**src/rtl/alu_pkg.sv**
```systemverilog
// Shared ALU/divider constants: divider FSM states, default datapath width
// and the ALUControl encodings for the divide opcodes.
package alu_pkg;

    typedef enum logic [1:0] {
        IDLE,
        RUN,
        FIN
    } div_state_e;

    localparam int DIV_W = 32;

    localparam logic [3:0] DIV  = 4'b0100;
    localparam logic [3:0] SDIV = 4'b0101;

endpackage

```
**src/rtl/iter_div_if.sv**
```systemverilog
// Request/response bundle between the execute-stage controller (master)
// and the iterative divider (slave).
interface iter_div_if
    import alu_pkg::*;
#(
    parameter int WIDTH = DIV_W
);

    logic             start;
    logic             is_signed;
    logic [WIDTH-1:0] dividend;
    logic [WIDTH-1:0] divisor;
    logic             busy;
    logic             done;
    logic [WIDTH-1:0] quotient;
    logic [WIDTH-1:0] remainder;
    logic             div_by_zero;

    modport master (
        output start, is_signed, dividend, divisor,
        input  busy, done, quotient, remainder, div_by_zero
    );

    modport slave (
        input  start, is_signed, dividend, divisor,
        output busy, done, quotient, remainder, div_by_zero
    );

endinterface

```
**src/rtl/div_sign_fix.sv**
```systemverilog
// Combinational conditional two's-complement negate; serves both as the
// operand abs() and as the result sign correction.
module div_sign_fix #(
    parameter int WIDTH = 32
) (
    input  logic [WIDTH-1:0] value,
    input  logic             negate,
    output logic [WIDTH-1:0] result
);

    always_comb begin
        result = negate ? ('0 - value) : value;
    end

endmodule

```
**src/rtl/iter_div.sv**
```systemverilog
// Multi-cycle radix-2 restoring divider for DIV/SDIV (IDLE -> RUN -> FIN).
// Optional macro ITER_DIV_EARLY_OUT_EN skips the iterations when |divisor| > |dividend|.
module iter_div
    import alu_pkg::*;
#(
    parameter int WIDTH = DIV_W,
    parameter int CNT_W = 6
) (
    input logic       clk,
    input logic       reset,
    iter_div_if.slave bus
);

    div_state_e       state;
    logic [CNT_W-1:0] cnt;
    logic [WIDTH-1:0] rem_q;
    logic [WIDTH-1:0] quo_q;
    logic [WIDTH-1:0] bmag_q;
    logic [WIDTH-1:0] raw_a;
    logic             neg_q;
    logic             neg_r;
    logic             dz_q;

    logic [WIDTH-1:0] a_mag;
    logic [WIDTH-1:0] b_mag;
    logic [WIDTH-1:0] q_fix;
    logic [WIDTH-1:0] r_fix;
    logic [WIDTH:0]   diff;
    logic             a_neg;
    logic             b_neg;

    assign a_neg = bus.is_signed & bus.dividend[WIDTH-1];
    assign b_neg = bus.is_signed & bus.divisor[WIDTH-1];

    div_sign_fix #(.WIDTH(WIDTH)) u_abs_a (.value(bus.dividend), .negate(a_neg), .result(a_mag));
    div_sign_fix #(.WIDTH(WIDTH)) u_abs_b (.value(bus.divisor),  .negate(b_neg), .result(b_mag));
    div_sign_fix #(.WIDTH(WIDTH)) u_fix_q (.value(quo_q),        .negate(neg_q), .result(q_fix));
    div_sign_fix #(.WIDTH(WIDTH)) u_fix_r (.value(rem_q),        .negate(neg_r), .result(r_fix));

    // Trial subtraction on the shifted partial remainder; diff[WIDTH] set means restore.
    always_comb begin
        diff = {rem_q, quo_q[WIDTH-1]} - {1'b0, bmag_q};
    end

    always_ff @(posedge clk or posedge reset) begin
        if (reset) begin
            state           <= IDLE;
            cnt             <= '0;
            rem_q           <= '0;
            quo_q           <= '0;
            bmag_q          <= '0;
            raw_a           <= '0;
            neg_q           <= 1'b0;
            neg_r           <= 1'b0;
            dz_q            <= 1'b0;
            bus.busy        <= 1'b0;
            bus.done        <= 1'b0;
            bus.quotient    <= '0;
            bus.remainder   <= '0;
            bus.div_by_zero <= 1'b0;
        end else begin
            bus.done <= 1'b0;
            case (state)
                IDLE: begin
                    if (bus.start) begin
                        bus.busy        <= 1'b1;
                        bus.div_by_zero <= 1'b0;
                        raw_a           <= bus.dividend;
                        bmag_q          <= b_mag;
                        neg_q           <= a_neg ^ b_neg;
                        neg_r           <= a_neg;
                        rem_q           <= '0;
                        quo_q           <= a_mag;
                        dz_q            <= 1'b0;
                        if (bus.divisor == '0) begin
                            dz_q  <= 1'b1;
                            state <= FIN;
                        end
`ifdef ITER_DIV_EARLY_OUT_EN
                        // Remainder goes through the normal sign fix, reproducing the raw dividend.
                        else if (b_mag > a_mag) begin
                            quo_q <= '0;
                            rem_q <= a_mag;
                            state <= FIN;
                        end
`endif
                        else begin
                            cnt   <= CNT_W'(WIDTH);
                            state <= RUN;
                        end
                    end
                end

                RUN: begin
                    quo_q <= {quo_q[WIDTH-2:0], ~diff[WIDTH]};
                    rem_q <= diff[WIDTH] ? {rem_q[WIDTH-2:0], quo_q[WIDTH-1]} : diff[WIDTH-1:0];
                    cnt   <= cnt - CNT_W'(1);
                    if (cnt == CNT_W'(1)) begin
                        state <= FIN;
                    end
                end

                FIN: begin
                    bus.busy <= 1'b0;
                    bus.done <= 1'b1;
                    state    <= IDLE;
                    if (dz_q) begin
                        bus.quotient    <= '0;
                        bus.remainder   <= raw_a;
                        bus.div_by_zero <= 1'b1;
                    end else begin
                        bus.quotient    <= q_fix;
                        bus.remainder   <= r_fix;
                    end
                end

                default: state <= IDLE;
            endcase
        end
    end

endmodule
```
**src/flat_wrapper.sv**
```systemverilog
// flat-port wrapper written by rule: the top's interface ports become plain ports
module iter_div_flat import alu_pkg::*;
#(
    parameter int WIDTH = DIV_W,
    parameter int CNT_W = 6
)
  (clk, reset, bus_start, bus_is_signed, bus_dividend, bus_divisor, bus_busy, bus_done, bus_quotient, bus_remainder, bus_div_by_zero);
  iter_div_if #(.WIDTH(WIDTH)) bus_i ();
  input logic clk;
  input logic reset;
  input wire logic [$bits(bus_i.start)-1:0] bus_start;
  input wire logic [$bits(bus_i.is_signed)-1:0] bus_is_signed;
  input wire logic [$bits(bus_i.dividend)-1:0] bus_dividend;
  input wire logic [$bits(bus_i.divisor)-1:0] bus_divisor;
  output wire logic [$bits(bus_i.busy)-1:0] bus_busy;
  output wire logic [$bits(bus_i.done)-1:0] bus_done;
  output wire logic [$bits(bus_i.quotient)-1:0] bus_quotient;
  output wire logic [$bits(bus_i.remainder)-1:0] bus_remainder;
  output wire logic [$bits(bus_i.div_by_zero)-1:0] bus_div_by_zero;
  assign bus_i.start = bus_start;
  assign bus_i.is_signed = bus_is_signed;
  assign bus_i.dividend = bus_dividend;
  assign bus_i.divisor = bus_divisor;
  assign bus_busy = bus_i.busy;
  assign bus_done = bus_i.done;
  assign bus_quotient = bus_i.quotient;
  assign bus_remainder = bus_i.remainder;
  assign bus_div_by_zero = bus_i.div_by_zero;
  iter_div #(.WIDTH(WIDTH), .CNT_W(CNT_W)) u_core (.clk(clk), .reset(reset), .bus(bus_i));
endmodule
```
**config.mk**
```make
export PLATFORM = ihp-sg13g2
export DESIGN_NAME = iter_div_flat
export DESIGN_NICKNAME = d
export VERILOG_FILES = /design/src/rtl/alu_pkg.sv /design/src/rtl/iter_div_if.sv /design/src/rtl/div_sign_fix.sv /design/src/rtl/iter_div.sv /design/src/flat_wrapper.sv
export SDC_FILE = /design/constraint.sdc
export NUM_CORES = 1
export LEC_CHECK = 0
export CAP_MARGIN = 30
export CORE_MARGIN = 20
export CORE_UTILIZATION = 50
export CTS_CLUSTER_DIAMETER = 100
export DETAILED_ROUTE_END_ITERATION = 10
export DONT_BUFFER_PORTS = 1
export PLACE_DENSITY_LB_ADDON = 0.08
export SETUP_SLACK_MARGIN = 0.4
export SLEW_MARGIN = 30
export SYNTH_ARGS = -nofsm -noshare
export SYNTH_HDL_FRONTEND = slang
export SYNTH_SLANG_ARGS = --single-unit
```
**constraint.sdc**
```tcl
create_clock -name clk -period 4.8 [get_ports clk]
set_input_delay 0.24 -clock clk [delete_from_list [all_inputs] [get_ports clk]]
set_output_delay 0.24 -clock clk [all_outputs]
set_load 0.01 [all_outputs]
```
== After elaboration in Yosys (flattened, before gate mapping) ==
Index checks and enable logic that the tools add are counted.

* Flip-flop bits (word level): 206
* Word-level logic and storage cells: 66

* $add $sub $neg: 6
* Eq/ne operators: 7
* Mux-type cells: 25
* Bitwise gates (word level): 4
* Reduce and logical (&&, ||, !) cells: 10

{| class="wikitable"
|+ Operator list
! cell !! number
|-
| 32-bit 2-to-1 mux || 9
|-
| 32-bit one-hot mux with 2 select lines || 2
|-
| 1-bit by 32-bit subtractor with 32-bit output, first input constant || 4
|-
| 33-bit by 32-bit subtractor with 33-bit output || 1
|-
| 32-bit logical NOT || 1
|-
| 6-bit 2-to-1 mux || 2
|-
| 6-bit one-hot mux with 2 select lines || 1
|-
| 2-bit AND reduction || 4
|-
| 6-bit by 1-bit == test with 1-bit output, second input constant || 1
|-
| 2-bit 2-to-1 mux || 3
|-
| 3-bit AND reduction || 2
|-
| 6-bit by 1-bit subtractor with 6-bit output, second input constant || 1
|-
| 1-bit 2-to-1 mux || 5
|-
| 2-bit by 1-bit inequality test with 1-bit output, second input constant || 2
|-
| 2-bit inequality test, second input constant || 2
|-
| 1-bit one-hot mux with 2 select lines || 2
|-
| 2-bit one-hot mux with 2 select lines || 1
|-
| 2-bit nonzero test || 2
|-
| 1-bit AND || 2
|-
| 2-bit by 1-bit == test with 1-bit output, second input constant || 1
|-
| 2-bit == test, second input constant || 1
|-
| 2-bit logical NOT || 1
|-
| 1-bit NOT || 1
|-
| 1-bit bitwise XOR || 1
|}

== Logic depth before layout (Yosys ltp) ==
Gate-level depths: netlist of run 1.

* Depth in word-level cells: 4
* Mapped depth: 16
* Gate-level depth less buffers: 12

== Cells and area by module ==
Synthesis of run 1 repeated with hierarchy kept, for this count alone.

* Cell total of the unflattened synthesis: 1548
* Area, all modules: 23995.1 um^2

{| class="wikitable"
|+ Modules (own cells, without submodules)
! module !! times used !! cells each !! area each (um^2) !! sequential area each (um^2)
|-
| iter_div || 1 || 1164 || 19734.9 || 10091.7
|-
| div_sign_fix || 4 || 96 || 1065.1 || 0.0
|}

== Least setup slack after synthesis of run 1 ==
No wires, ideal clock.

* Path type: reg-to-reg
* Start point: register u_core.quo_q[1]
* End point: register u_core.bus.quotient[30] (netlist name)
* Library setup time: 0.119 ns
* Arrival time: 1.980 ns
* Required time: 4.681 ns
* Setup slack: 2.701 ns
* Cell stages (with the launch flop): 16
* Buffers on the path: 3
* Path through: dfrbpq_1 buf_2 or4_1 buf_1 or4_1 nor4_2 and4_1 nand3_1 buf_2 or4_1 nor3_2 nand2b_2 o21ai_1 xor2_1 nor3_1 a21o_1

* Word-level cells in the longest chain between the ends: 3

{| class="wikitable"
|+ Ends and longest elaborated chain
! what !! line !! text
|-
| start, declared || iter_div.sv:17 || <nowiki>logic [WIDTH-1:0] quo_q;</nowiki>
|-
| start signal, assigned || iter_div.sv:73 || <nowiki>quo_q <= a_mag;</nowiki>
|-
| start signal, assigned || iter_div.sv:95 || <nowiki>quo_q <= {quo_q[WIDTH-2:0], ~diff[WIDTH]};</nowiki>
|-
| 1-bit by 32-bit subtractor with 32-bit output || div_sign_fix.sv:12 || <nowiki>result = negate ? ('0 - value) : value;</nowiki>
|-
| 32-bit 2-to-1 mux || div_sign_fix.sv:12 ||
|-
| 32-bit 2-to-1 mux || iter_div.sv:107 || <nowiki>if (dz_q) begin</nowiki>
|}

No other way between the ends.
A chain may end at the register's enable or synchronous reset.

== Worst setup path in the final report of run 1 ==
* Start point: register u_core.rem_q[1]
* End point: register u_core.rem_q[10]

* Word-level cells in the longest chain between the ends: 3

{| class="wikitable"
|+ Ends and longest elaborated chain
! what !! line !! text
|-
| start, declared || iter_div.sv:16 || <nowiki>logic [WIDTH-1:0] rem_q;</nowiki>
|-
| start signal, assigned || iter_div.sv:96 || <nowiki>rem_q <= diff[WIDTH] ? {rem_q[WIDTH-2:0], quo_q[WIDTH-1]} : diff[WIDTH-1:0];</nowiki>
|-
| 33-bit by 32-bit subtractor with 33-bit output || iter_div.sv:42 || <nowiki>diff = {rem_q, quo_q[WIDTH-1]} - {1'b0, bmag_q};</nowiki>
|-
| 32-bit 2-to-1 mux || iter_div.sv:96 ||
|-
| 32-bit one-hot mux with 2 select lines || iter_div.sv:63 || <nowiki>case (state)</nowiki>
|}

No other way between the ends.

==> metrics.txt, run 1 <==
fillcell total=2600; Setup CP Type=flip-flop to flip-flop; CP startpoint kind=flip-flop; CP top delay family=simple AND/OR/NAND/NOR gates; 1st-iter DRT viols=590; Initial Util=51.12%; share of layout cells above drive strength 1=3.011%; Clock Pin Slew Worst Setup and Hold Paths=0.03 ns; worst clock skew=0.01364 ns; R2R setup slack=2.16 ns; Metal3 wire length=22440 µm; worst reg2reg path startpoint=u_core.rem_q[1]; nets=1660; FF-to-FF End=u_core.rem_q[10]; Area growth syn-to-layout=5.217%; PD cells=336.5 nW/µm²; DRC Markers=0; most common cell after layout, fill and taps aside=o21ai_1; gr ovfl total=0; Max Freq=0.3781 GHz; fin crit period=2.645 ns; LEAKAGE=1442 nW; Worst Hold Path EP=u_core.neg_q; drt wl/cell=30.45 µm; largest net degree at the start of global routing=13; post-synthesis sequential area ratio=43.18%; Setup violations, final=0; final cycle utilization of the critical path=55.10%; Crit-path slowest cell=a221oi_1; CTS-repair resized insts=0; Synthesis Warnings=1; initial antenna violation count=0; vias per cell=6.610; worst path arrival time=2.84 ns; Die W=256.2 µm; most frequent cells in the layout=240 x o21ai_1, 216 x nand2_1, 206 x dfrbpq_1; simple-gate share of the synthesized area=20.66%; worst slew pin tran=0.5192 ns; Min-Delay Path Class=input pin to flip-flop; post-route ant nets=0; WL final=48530 µm; Non-Filler Instances=1594; Critical Path RT=4.99 ns; first-pass GRT wire length=73900 µm; Max FO, Critical Path=8; post-synthesis xor/xnor area fraction=11.43%; cts hold-fix bufs=0; Netlist cell types=35; Hold Crit Depth=2; Mean Syn Cell Area=14.86 µm²; MaxCap Viol Count=0; RSZ-0062 raised after global routing=false; Routed Metal2 length=24730 µm; CTS tree=built; Setup TNS Final=0 ns; Mapped Cells=1573; via count of the routed design=10540; largest family of logic cells by synthesized area=simple AND/OR/NAND/NOR gates; slowest stage delay, CP=0.44 ns; Max transition margin=79.29%; proportion of synthesized area in mux cells=2.407%; HPWL Detailed=39220 µm; die height=256.2 µm; WP depth=14; WL Metal4=1358 µm; final design utilization=53.78%; Clk Latency, worst-skew pair=0.32 ns; run status=finished, final reports clean; clock sink total=206; Crit path buffers/inverters=2; die footprint=65640 µm²; post-synthesis net count=1641; core area=45720 µm²; DRT Pass-1 Iters=4; cell breakdown of the critical path=nand2b_1 > nand3_1 > and4_1 > nor3_1 > a221oi_1 > nand3b_1 > nand4_1 > nand4_1 > nand3_1 > buf_1 > buf_1 > a21oi_1 > xnor2_1 > o21ai_1; Rows=56; H-tree Lvls=2; IO Count=135; Taps Inserted=0; CTS max path bufs=3; Final Power=8.274 mW; HP Start=bus_is_signed; compound-gate portion of the synthesized area=16.15%; Inst Count DP=1559; CTS Buf Count=31; n_diodes=0; max-fanout violation count=0; Placer Congestion=0.4960; GRT Util Overall=9.669%; top_reg_cell synth=dfrbpq_1; I/O Buffers=0; Post-CTS Setup Inserts=0; cells on worst reg2reg path=14; vias in the first global route=10600; Final Hold Fails=0; Worst Setup End Kind=flip-flop; CTS Root Cell=buf_8; #FFs+latches synth=206; synthesized area=23370 µm²; Pins Over Slew Limit=0; peak supply drop=9.799 mV
[per-stage QoR]
| step | hold slack, ns | setup slack [ns] | area (µm²) |
|---|---|---|---|
| 2_1_floorplan | 0.2632 | 0.8615 | 23370 |
| 3_3_place_gp | 0.2940 | 2.283 | 23190 |
| 3_5_place_dp | 0.2896 | 2.179 | 23190 |
| 4_1_cts | 0.02064 | 2.156 | 24590 |
| 5_1_grt | 0.01837 | 1.863 | 24590 |
| 6_report | 0.02877 | 2.155 | 24590 |
[power by group]
group          internal [mW]  switching, mW  total [mW]
registers               3.34          0.532        3.87
logic                   1.32           1.64        2.96
clock network          0.919          0.519        1.44
[worst reg2reg max path, stage delays in order, from the launching register on]
cell and delay [ns]:
dfrbpq_1 0.26, nand2b_1 0.15, nand3_1 0.11, and4_1 0.19, nor3_1 0.06, a221oi_1 0.44, nand3b_1 0.20, nand4_1 0.15
nand4_1 0.09, nand3_1 0.21, buf_1 0.19, buf_1 0.17, a21oi_1 0.13, xnor2_1 0.12, o21ai_1 0.07
[cell families after synthesis]
| group | after synthesis |
|---|---|
| buf+inv | 202 |
| mux | 31 |
| xor+xnor | 184 |
| flops | 206 |
| simple gates | 555 |
| compound gates | 395 |
[registers in the layout (all words and copies together) (netlist names)]
register	cells
u_core.bmag_q	32
u_core.bus.quotient	32
u_core.bus.remainder	32
u_core.quo_q	32
u_core.raw_a	32
u_core.rem_q	32
u_core.cnt	6
u_core.state	2
u_core.bus.busy	1
u_core.bus.div_by_zero	1
u_core.bus.done	1
u_core.dz_q	1
u_core.neg_q	1
u_core.neg_r	1
[how the worst max path moves through the flow]
stage,start,to,slack (ns)
after floorplan,reset,u_core.bmag_q[0],0.86
after global placement,u_core.quo_q[31],u_core.rem_q[11],2.28
after detailed placement,u_core.quo_q[31],u_core.rem_q[10],2.18
after CTS,u_core.quo_q[31],u_core.rem_q[10],2.16
after global routing,u_core.quo_q[31],u_core.rem_q[10],1.86
final,u_core.rem_q[1],u_core.rem_q[10],2.16
[layer usage]
layer	part of all wire, %	global-route usage, %	vias up
Metal1	-	-	5470
Metal2	51	23.32	4867
Metal3	46	16.01	197
Metal4	2.8	0.1064	2
Metal5	0.0021	0	-
[cell type report]
class	instances	area (µm²)	area share (%)
clock buffers	33	1388	5.645
clock inverters	2	10.89	0.04427
inverters	56	304.8	1.240
multi-input cells	1165	11840	48.14
flip-flops and latches	206	10090	41.04
repair buffers	132	958.0	3.896
[Yosys cell counts, types with 6 or more instances]
cell / n / share of area (%)
o21ai_1: 240 / 9.3
nand2_1: 216 / 6.7
dfrbpq_1: 206 / 43
buf_1: 123 / 3.8
xnor2_1: 104 / 6.5
a21oi_1: 94 / 3.6
nor2_1: 84 / 2.6
xor2_1: 80 / 5.0
inv_1: 56 / 1.3
nand2b_1: 47 / 1.8
nor2b_1: 38 / 1.5
nand3_1: 32 / 1.2
mux2_1: 31 / 2.4
nor3_1: 31 / 1.2
a22oi_1: 30 / 1.4
buf_2: 18 / 0.70
a21o_1: 17 / 0.92
and2_1: 17 / 0.66
a221oi_1: 13 / 0.81
nand4_1: 13 / 0.61
nor4_1: 12 / 0.56
or2_1: 12 / 0.47
or4_1: 12 / 0.75
and3_1: 8 / 0.43
and4_1: 7 / 0.43
or3_1: 7 / 0.38
nor4_2: 6 / 0.56
Note: power is estimated with default switching activity, not from simulation.
==> run 2: changes to the inputs <==
Clock period 4.8 ns to 2.7 ns, I/O delays scaled along.
==> run 2 against run 1 <==
First-iteration DRC count grew 17%. Cell area grew 6.7%. Wire length grew 7.4%. Combinational power grew 89%. Total power grew 82%. Via count grew 6.8%. Die area is the same. Non-clock buffer count grew 129. Count of clock-buffer cells in the layout is the same. Largest power group unchanged. Highest routed layer is now Metal4.
==> metrics.txt, run 2 (same netlist as run 1, synthesis figures left out) <==
Pins Over Slew Limit=0 (unchanged); LEAKAGE=1373 nW (was 1442 nW); Setup CP Type=flip-flop to flip-flop (unchanged); worst path arrival time=2.34 ns (was 2.84 ns); Min-Delay Path Class=input pin to flip-flop (unchanged); H-tree Lvls=2 (unchanged); vias per cell=6.510 (was 6.610); Initial Util=51.12% (unchanged); Final Hold Fails=0 (unchanged); CTS Buf Count=31 (unchanged); nets=1789 (was 1660); WL final=52120 µm (was 48530 µm); I/O Buffers=0 (unchanged); Placer Congestion=0.5004 (was 0.4960); Setup TNS Final=0 ns (unchanged); run status=finished, final reports clean (unchanged); die footprint=65640 µm² (unchanged); fin crit period=2.155 ns (was 2.645 ns); CP startpoint kind=flip-flop (unchanged); DRT Pass-1 Iters=4 (unchanged); R2R setup slack=0.55 ns (was 2.16 ns); via count of the routed design=11250 (was 10540); peak supply drop=16.01 mV (was 9.799 mV); MaxCap Viol Count=0 (unchanged); first-pass GRT wire length=78360 µm (was 73900 µm); cells on worst reg2reg path=15 (was 14); die height=256.2 µm (unchanged); 1st-iter DRT viols=693 (was 590); Critical Path RT=2.89 ns (was 4.99 ns); CP endpoint=u_core.rem_q[28] (was u_core.rem_q[10]); slowest stage delay, CP=0.23 ns (was 0.44 ns); Routed Metal2 length=25910 µm (was 24730 µm); Worst setup startpoint=u_core.bmag_q[1] (was u_core.rem_q[1]); Most common cell on crit path=nand3_1; FF-to-FF End=u_core.rem_q[28] (was u_core.rem_q[10]); Clk Latency, worst-skew pair=0.31 ns (was 0.32 ns); Crit-path slowest cell=dfrbpq_1 (was a221oi_1); worst reg2reg path startpoint=u_core.bmag_q[1] (was u_core.rem_q[1]); Clock Pin Slew Worst Setup and Hold Paths=0.03 ns (about the same); final design utilization=57.38% (was 53.78%); clock sink total=206 (unchanged); Area growth syn-to-layout=12.27% (was 5.217%); Setup WS pre-CTS=0.3711 ns (was 2.179 ns); share of layout cells above drive strength 1=4.355% (was 3.011%); DRC Markers=0 (unchanged); Max Freq=0.4640 GHz (was 0.3781 GHz); drt wl/cell=30.16 µm (was 30.45 µm); Max transition margin=80.75% (was 79.29%); CTS Root Cell=buf_8 (unchanged); Max FO, Critical Path=5 (was 8); GRT Util Overall=10.28% (was 9.669%); Taps Inserted=0 (unchanged); core area=45720 µm² (unchanged); Worst Setup End Kind=flip-flop (unchanged); worst clock skew=0.005987 ns (was 0.01364 ns); Metal3 wire length=23500 µm (was 22440 µm); most frequent cells in the layout=240 x o21ai_1, 216 x nand2_1, 199 x dfrbpq_1 (was 240 x o21ai_1, 216 x nand2_1, 206 x dfrbpq_1); final cycle utilization of the critical path=79.81% (was 55.10%); gr ovfl total=0 (unchanged); PD cells=572.9 nW/µm² (was 336.5 nW/µm²); CTS tree=built (unchanged); largest net degree at the start of global routing=10 (was 13); worst slew pin tran=0.4826 ns (was 0.5192 ns); IO Count=135 (unchanged); most common cell after layout, fill and taps aside=o21ai_1 (unchanged); CTS max path bufs=3 (unchanged); Setup violations, final=0 (unchanged); WL Metal4=2712 µm (was 1358 µm); WHS=0.01807 ns (was 0.02877 ns); Inst Count DP=1585 (was 1559); Rows=56 (unchanged); RSZ-0062 raised after global routing=false (unchanged); post-route ant nets=0 (unchanged); max-fanout violation count=0 (unchanged); Die W=256.2 µm (unchanged); HPWL Detailed=40560 µm (was 39220 µm); worst setup margin=0.5450 ns (was 2.155 ns); vias in the first global route=11040 (was 10600); initial antenna violation count=0 (unchanged); cell breakdown of the critical path=nand3b_1 > nand3_1 > and4_1 > nor3_2 > a221oi_1 > buf_2 > buf_1 > buf_1 > o21ai_1 > o21ai_1 > nand3_1 > a21oi_1 > xnor2_1 > or4_1 > nand3_1 (was nand2b_1 > nand3_1 > and4_1 > nor3_1 > a221oi_1 > nand3b_1 > nand4_1 > nand4_1 > nand3_1 > buf_1 > buf_1 > a21oi_1 > xnor2_1 > o21ai_1); Non-Filler Instances=1728 (was 1594)
run 2: cell count changes in the layout (fill, tap and decap cells not counted), moves of 2 or more:
cell           previous run  this run
dfrbpq_1                206       199
antennanp                 0         6
nor3_2                    3         5
inv_2                     0         2
buf_2                     0         8
dlygate4sd3_1             0        65
inv_1                    58        55
nor3_1                   31        29
buf_1                   132       184
dfrbpq_2                  0         7
buf_4                     0         3
run 2: worst min path at each step:
stage / start / endpoint / slack, ns / depth (start not counted)
6_report: bus_divisor[2] / u_core.bmag_q[2] / 0.02 / 2
5_1_grt: bus_divisor[2] / u_core.bmag_q[2] / 0.006 / 2
4_1_cts: bus_divisor[2] / u_core.bmag_q[2] / 0.0007 / 2
3_5_place_dp: bus_divisor[0] / u_core.bmag_q[0] / 0.25 / 2
3_3_place_gp: bus_divisor[0] / u_core.bmag_q[0] / 0.24 / 2
2_1_floorplan: bus_divisor[0] / u_core.bmag_q[0] / 0.23 / 2
run 2: metrics by stage:
| step | cell area [µm²] | power, mW |
|---|---|---|
| 2_1_floorplan | 23370 | 11.01 |
| 3_3_place_gp | 23390 | 12.18 |
| 3_5_place_dp | 23390 | 12.26 |
| 4_1_cts | 25860 | 14.86 |
| 5_1_grt | 26210 | 15.96 |
| 6_report | 26240 | 15.03 |
run 2: cell type report:
class / instances / area (µm²)
inverter: 56 / 306.6
antenna: 6 / 32.66
multi-input combinational: 1165 / 11860
fill: 2453 / 19480
sequential: 206 / 10100
clock buffer: 33 / 1388
clock inverter: 1 / 7.258
timing repair buffer: 261 / 2537
run 2: critical path: cells and delay by family, from the launching register on:
family	cells	cell delay, ns
XOR/XNOR	1	0.11
AND/OR/NAND/NOR	7	0.82
buffers and inverters	3	0.28
flip-flops	1	0.23
AO/OA/AOI/OAI	4	0.61
run 2: power breakdown:
group          switching, mW  internal, mW
logic                   3.02          2.58
clock network          0.898          1.63
registers              0.945          5.95
total                   4.87          10.2
run 2: layer usage:
metal | track usage [%] | vias up | part of all wire (%)
Metal3 | 16.49 | 311 | 45
Metal1 | - | 5760 | -
Metal4 | 0.4454 | 0 | 5.2
Metal2 | 25.14 | 5178 | 50
Metal5 | 0 | - | 0
run 2: what timing repair did:
item,4_1_cts,5_1_grt
gates resized for setup,1,18
hold buffers,65,0
pin swaps,1,20
endpoints found under the hold margin,88,0
setup buffers,1,36
setup endpoints to repair,11,42
==> run 3: changes to the inputs <==
Clock period 2.7 ns to 1.9 ns, I/O delays scaled along.
==> run 3 against run 2 <==
The flow now finishes with violations (negative setup slack). Combinational power rose by 88%. Count of clock-buffer cells in the layout did not move. Global-route usage rose by 1.0 points. Critical endpoint is now u_core.rem_q[3]. Largest cell class unchanged. Largest power group is now combinational logic.
==> metrics.txt, run 3 (same netlist as run 1, synthesis figures left out) <==
run status=finished with violations (was finished, final reports clean); failing checks=negative setup slack; internal power=15.81 mW (was 10.16 mW); Setup WS pre-CTS=-0.1748 ns (was 0.3711 ns); Clk pwr share=15.3% (was 16.8%); IO Count=135 (unchanged); CP startpoint kind=flip-flop (unchanged); CTS Root Cell=buf_8 (unchanged); peak supply drop=15.75 mV (was 16.01 mV); die footprint=65640 µm² (unchanged); post-route ant nets=0 (unchanged); worst slew pin tran=0.3748 ns (was 0.4826 ns); MaxCap Viol Count=0 (unchanged); Worst Setup End Kind=flip-flop (unchanged); WL final=58370 µm (was 52120 µm); share of layout cells above drive strength 1=14.59% (was 4.355%); largest net degree at the start of global routing=10 (unchanged); die height=256.2 µm (unchanged); Critical Path RT=2.07 ns (was 2.89 ns); Min-Delay Path Class=input pin to flip-flop (unchanged); slowest stage delay, CP=0.18 ns (was 0.23 ns); Area growth syn-to-layout=26.35% (was 12.27%); R2R setup slack=-0.20 ns (was 0.55 ns); GRT Util Overall=11.33% (was 10.28%); core area=45720 µm² (unchanged); Pins Over Slew Limit=0 (unchanged); most frequent cells in the layout=354 x buf_1, 240 x o21ai_1, 199 x dfrbpq_1 (was 240 x o21ai_1, 216 x nand2_1, 199 x dfrbpq_1); clock sink total=206 (unchanged); FF-to-FF End=u_core.rem_q[3] (was u_core.rem_q[28]); n_diodes=0 (was 6); worst path arrival time=2.27 ns (was 2.34 ns); RSZ-0062 raised after global routing=true (was false); 1st-iter DRT viols=781 (was 693); Setup violations, final=51 (was 0); initial antenna violation count=0 (unchanged); DRT Pass-1 Iters=5 (was 4); Setup CP Type=flip-flop to flip-flop (unchanged); Max Freq=0.4758 GHz (was 0.4640 GHz); drt wl/cell=29.15 µm (was 30.16 µm); nets=2069 (was 1789); LEAKAGE=1210 nW (was 1373 nW); Placer Congestion=0.5099 (was 0.5004); Die W=256.2 µm (unchanged); sw frac=32.86% (was 32.38%); CTS max path bufs=3 (unchanged); CTS Buf Count=31 (unchanged); worst setup margin=-0.2015 ns (was 0.5450 ns); worst clock skew=0.01249 ns (was 0.005987 ns); cells on worst reg2reg path=24 (was 15); CTS tree=built (unchanged); Rows=56 (unchanged); Psw=7.739 mW (was 4.867 mW); vias per cell=6.204 (was 6.510); Most common cell on crit path=buf_1 (was nand3_1); Clk Latency, worst-skew pair=0.31 ns (about the same); Crit-path slowest cell=dfrbpq_2 (was dfrbpq_1); Initial Util=51.12% (unchanged); final cycle utilization of the critical path=110.6% (was 79.81%); Taps Inserted=0 (unchanged); worst reg2reg path startpoint=u_core.quo_q[31] (was u_core.bmag_q[1]); fin crit period=2.102 ns (was 2.155 ns); Inst Count DP=1769 (was 1585); CP endpoint=u_core.rem_q[3] (was u_core.rem_q[28]); Non-Filler Instances=2002 (was 1728); gr ovfl total=0 (unchanged); Comb pwr share=44.7% (was 37.3%); first-pass GRT wire length=86000 µm (was 78360 µm); I/O Buffers=0 (unchanged); Clock Pin Slew Worst Setup and Hold Paths=0.03 ns (about the same); Max transition margin=85.05% (was 80.75%); Final Hold Fails=0 (unchanged); PD cells=797.6 nW/µm² (was 572.9 nW/µm²); DRC Markers=0 (unchanged); vias in the first global route=12170 (was 11040); cell breakdown of the critical path=nand3b_1 > buf_1 > buf_1 > buf_1 > buf_1 > buf_1 > buf_1 > buf_2 > buf_2 > buf_1 > buf_1 > buf_1 > buf_1 > buf_1 > buf_1 > buf_1 > buf_2 > nand2_2 > o21ai_1 > a21oi_2 > xnor2_1 > a21oi_2 > xnor2_1 > o21ai_1 (was nand3b_1 > nand3_1 > and4_1 > nor3_2 > a221oi_1 > buf_2 > buf_1 > buf_1 > o21ai_1 > o21ai_1 > nand3_1 > a21oi_1 > xnor2_1 > or4_1 > nand3_1); Worst setup startpoint=u_core.quo_q[31] (was u_core.bmag_q[1]); Sequential Power Share=40.0% (was 45.9%); via count of the routed design=12420 (was 11250); max-fanout violation count=0 (unchanged); H-tree Lvls=2 (unchanged); most common cell after layout, fill and taps aside=buf_1 (was o21ai_1); Max FO, Critical Path=3 (was 5); HPWL Detailed=42910 µm (was 40560 µm)
==> run 3: cell count changes in the layout (fill, tap and decap cells not counted), sizes merged <==
cell         before  now
dlygate4sd2       0    1
buf             229  506
dlygate4sd3      65   67
antennanp         6    0
==> run 3: layer usage <==
layer | up-vias | wire (µm) | share of wire [%] | track usage, %
Metal1 | 6312 | - | - | -
Metal4 | 4 | 2539 | 4.3 | 0.1130
Metal2 | 5791 | 29210 | 50 | 27.54
Metal5 | - | 49 | 0.084 | 0
Metal3 | 314 | 26570 | 46 | 18.59
==> run 3: what timing repair did <==
action	CTS	global route
resized for setup	74	114
endpoints found under the setup margin	96	119
setup buffers	112	18
hold endpoints to repair	92	0
pin swaps	85	78
gates cloned	0	0
hold buffers	68	0
==> run 3: worst max-delay path: cells and delay by family, from the launching register on <==
family / cells / cell delay [ns]
flops: 1 / 0.18
buf+inv: 16 / 1.11
compound gates: 4 / 0.33
simple gates: 2 / 0.15
xor+xnor: 2 / 0.21
==> run 3: worst min path at each step <==
stage	start	to	slack [ns]	cells after the start
final	bus_divisor[11]	u_core.bmag_q[12]	0.02	3
after global routing	bus_divisor[26]	u_core.bmag_q[27]	0.009	4
after CTS	bus_divisor[28]	u_core.bmag_q[29]	0.005	3
after detailed placement	bus_divisor[0]	u_core.bmag_q[0]	0.22	2
after global placement	bus_divisor[0]	u_core.bmag_q[0]	0.21	2
after floorplan	bus_divisor[0]	u_core.bmag_q[0]	0.19	2
==> run 3: area by class of cell <==
cell class	count	area, µm²
clock inverter	1	7.258
inverter	56	317.5
sequential	206	10100
clock buffer	33	1388
fill	2329	16190
timing repair buffer	541	5325
multi-input combinational	1165	12390
==> run 3: power groups by stage <==
stage	Clock (mW)	Combinational, mW	Sequential [mW]
2_1_floorplan	0	7.21	8.98
3_3_place_gp	0	9.18	9.44
3_5_place_dp	0	9.31	9.44
4_1_cts	3.62	10.2	9.43
5_1_grt	3.78	11.5	9.59
6_report	3.60	10.5	9.43
==> run 3: per-stage QoR <==
stage               TNS (ns)  instance area [µm²]  util (%)  total power, mW  hold slack (ns)
floorplan            -0.6746                23790         -            16.19           0.1906
global placement      -2.455                25150     55.01            18.61           0.2102
detailed placement    -4.710                25160     55.02            18.75           0.2157
CTS                   -2.759                29000     63.43            23.23         0.005164
global route          -13.28                29530     64.58            24.89         0.008638
finish                -4.607                29530     64.58            23.55          0.02019
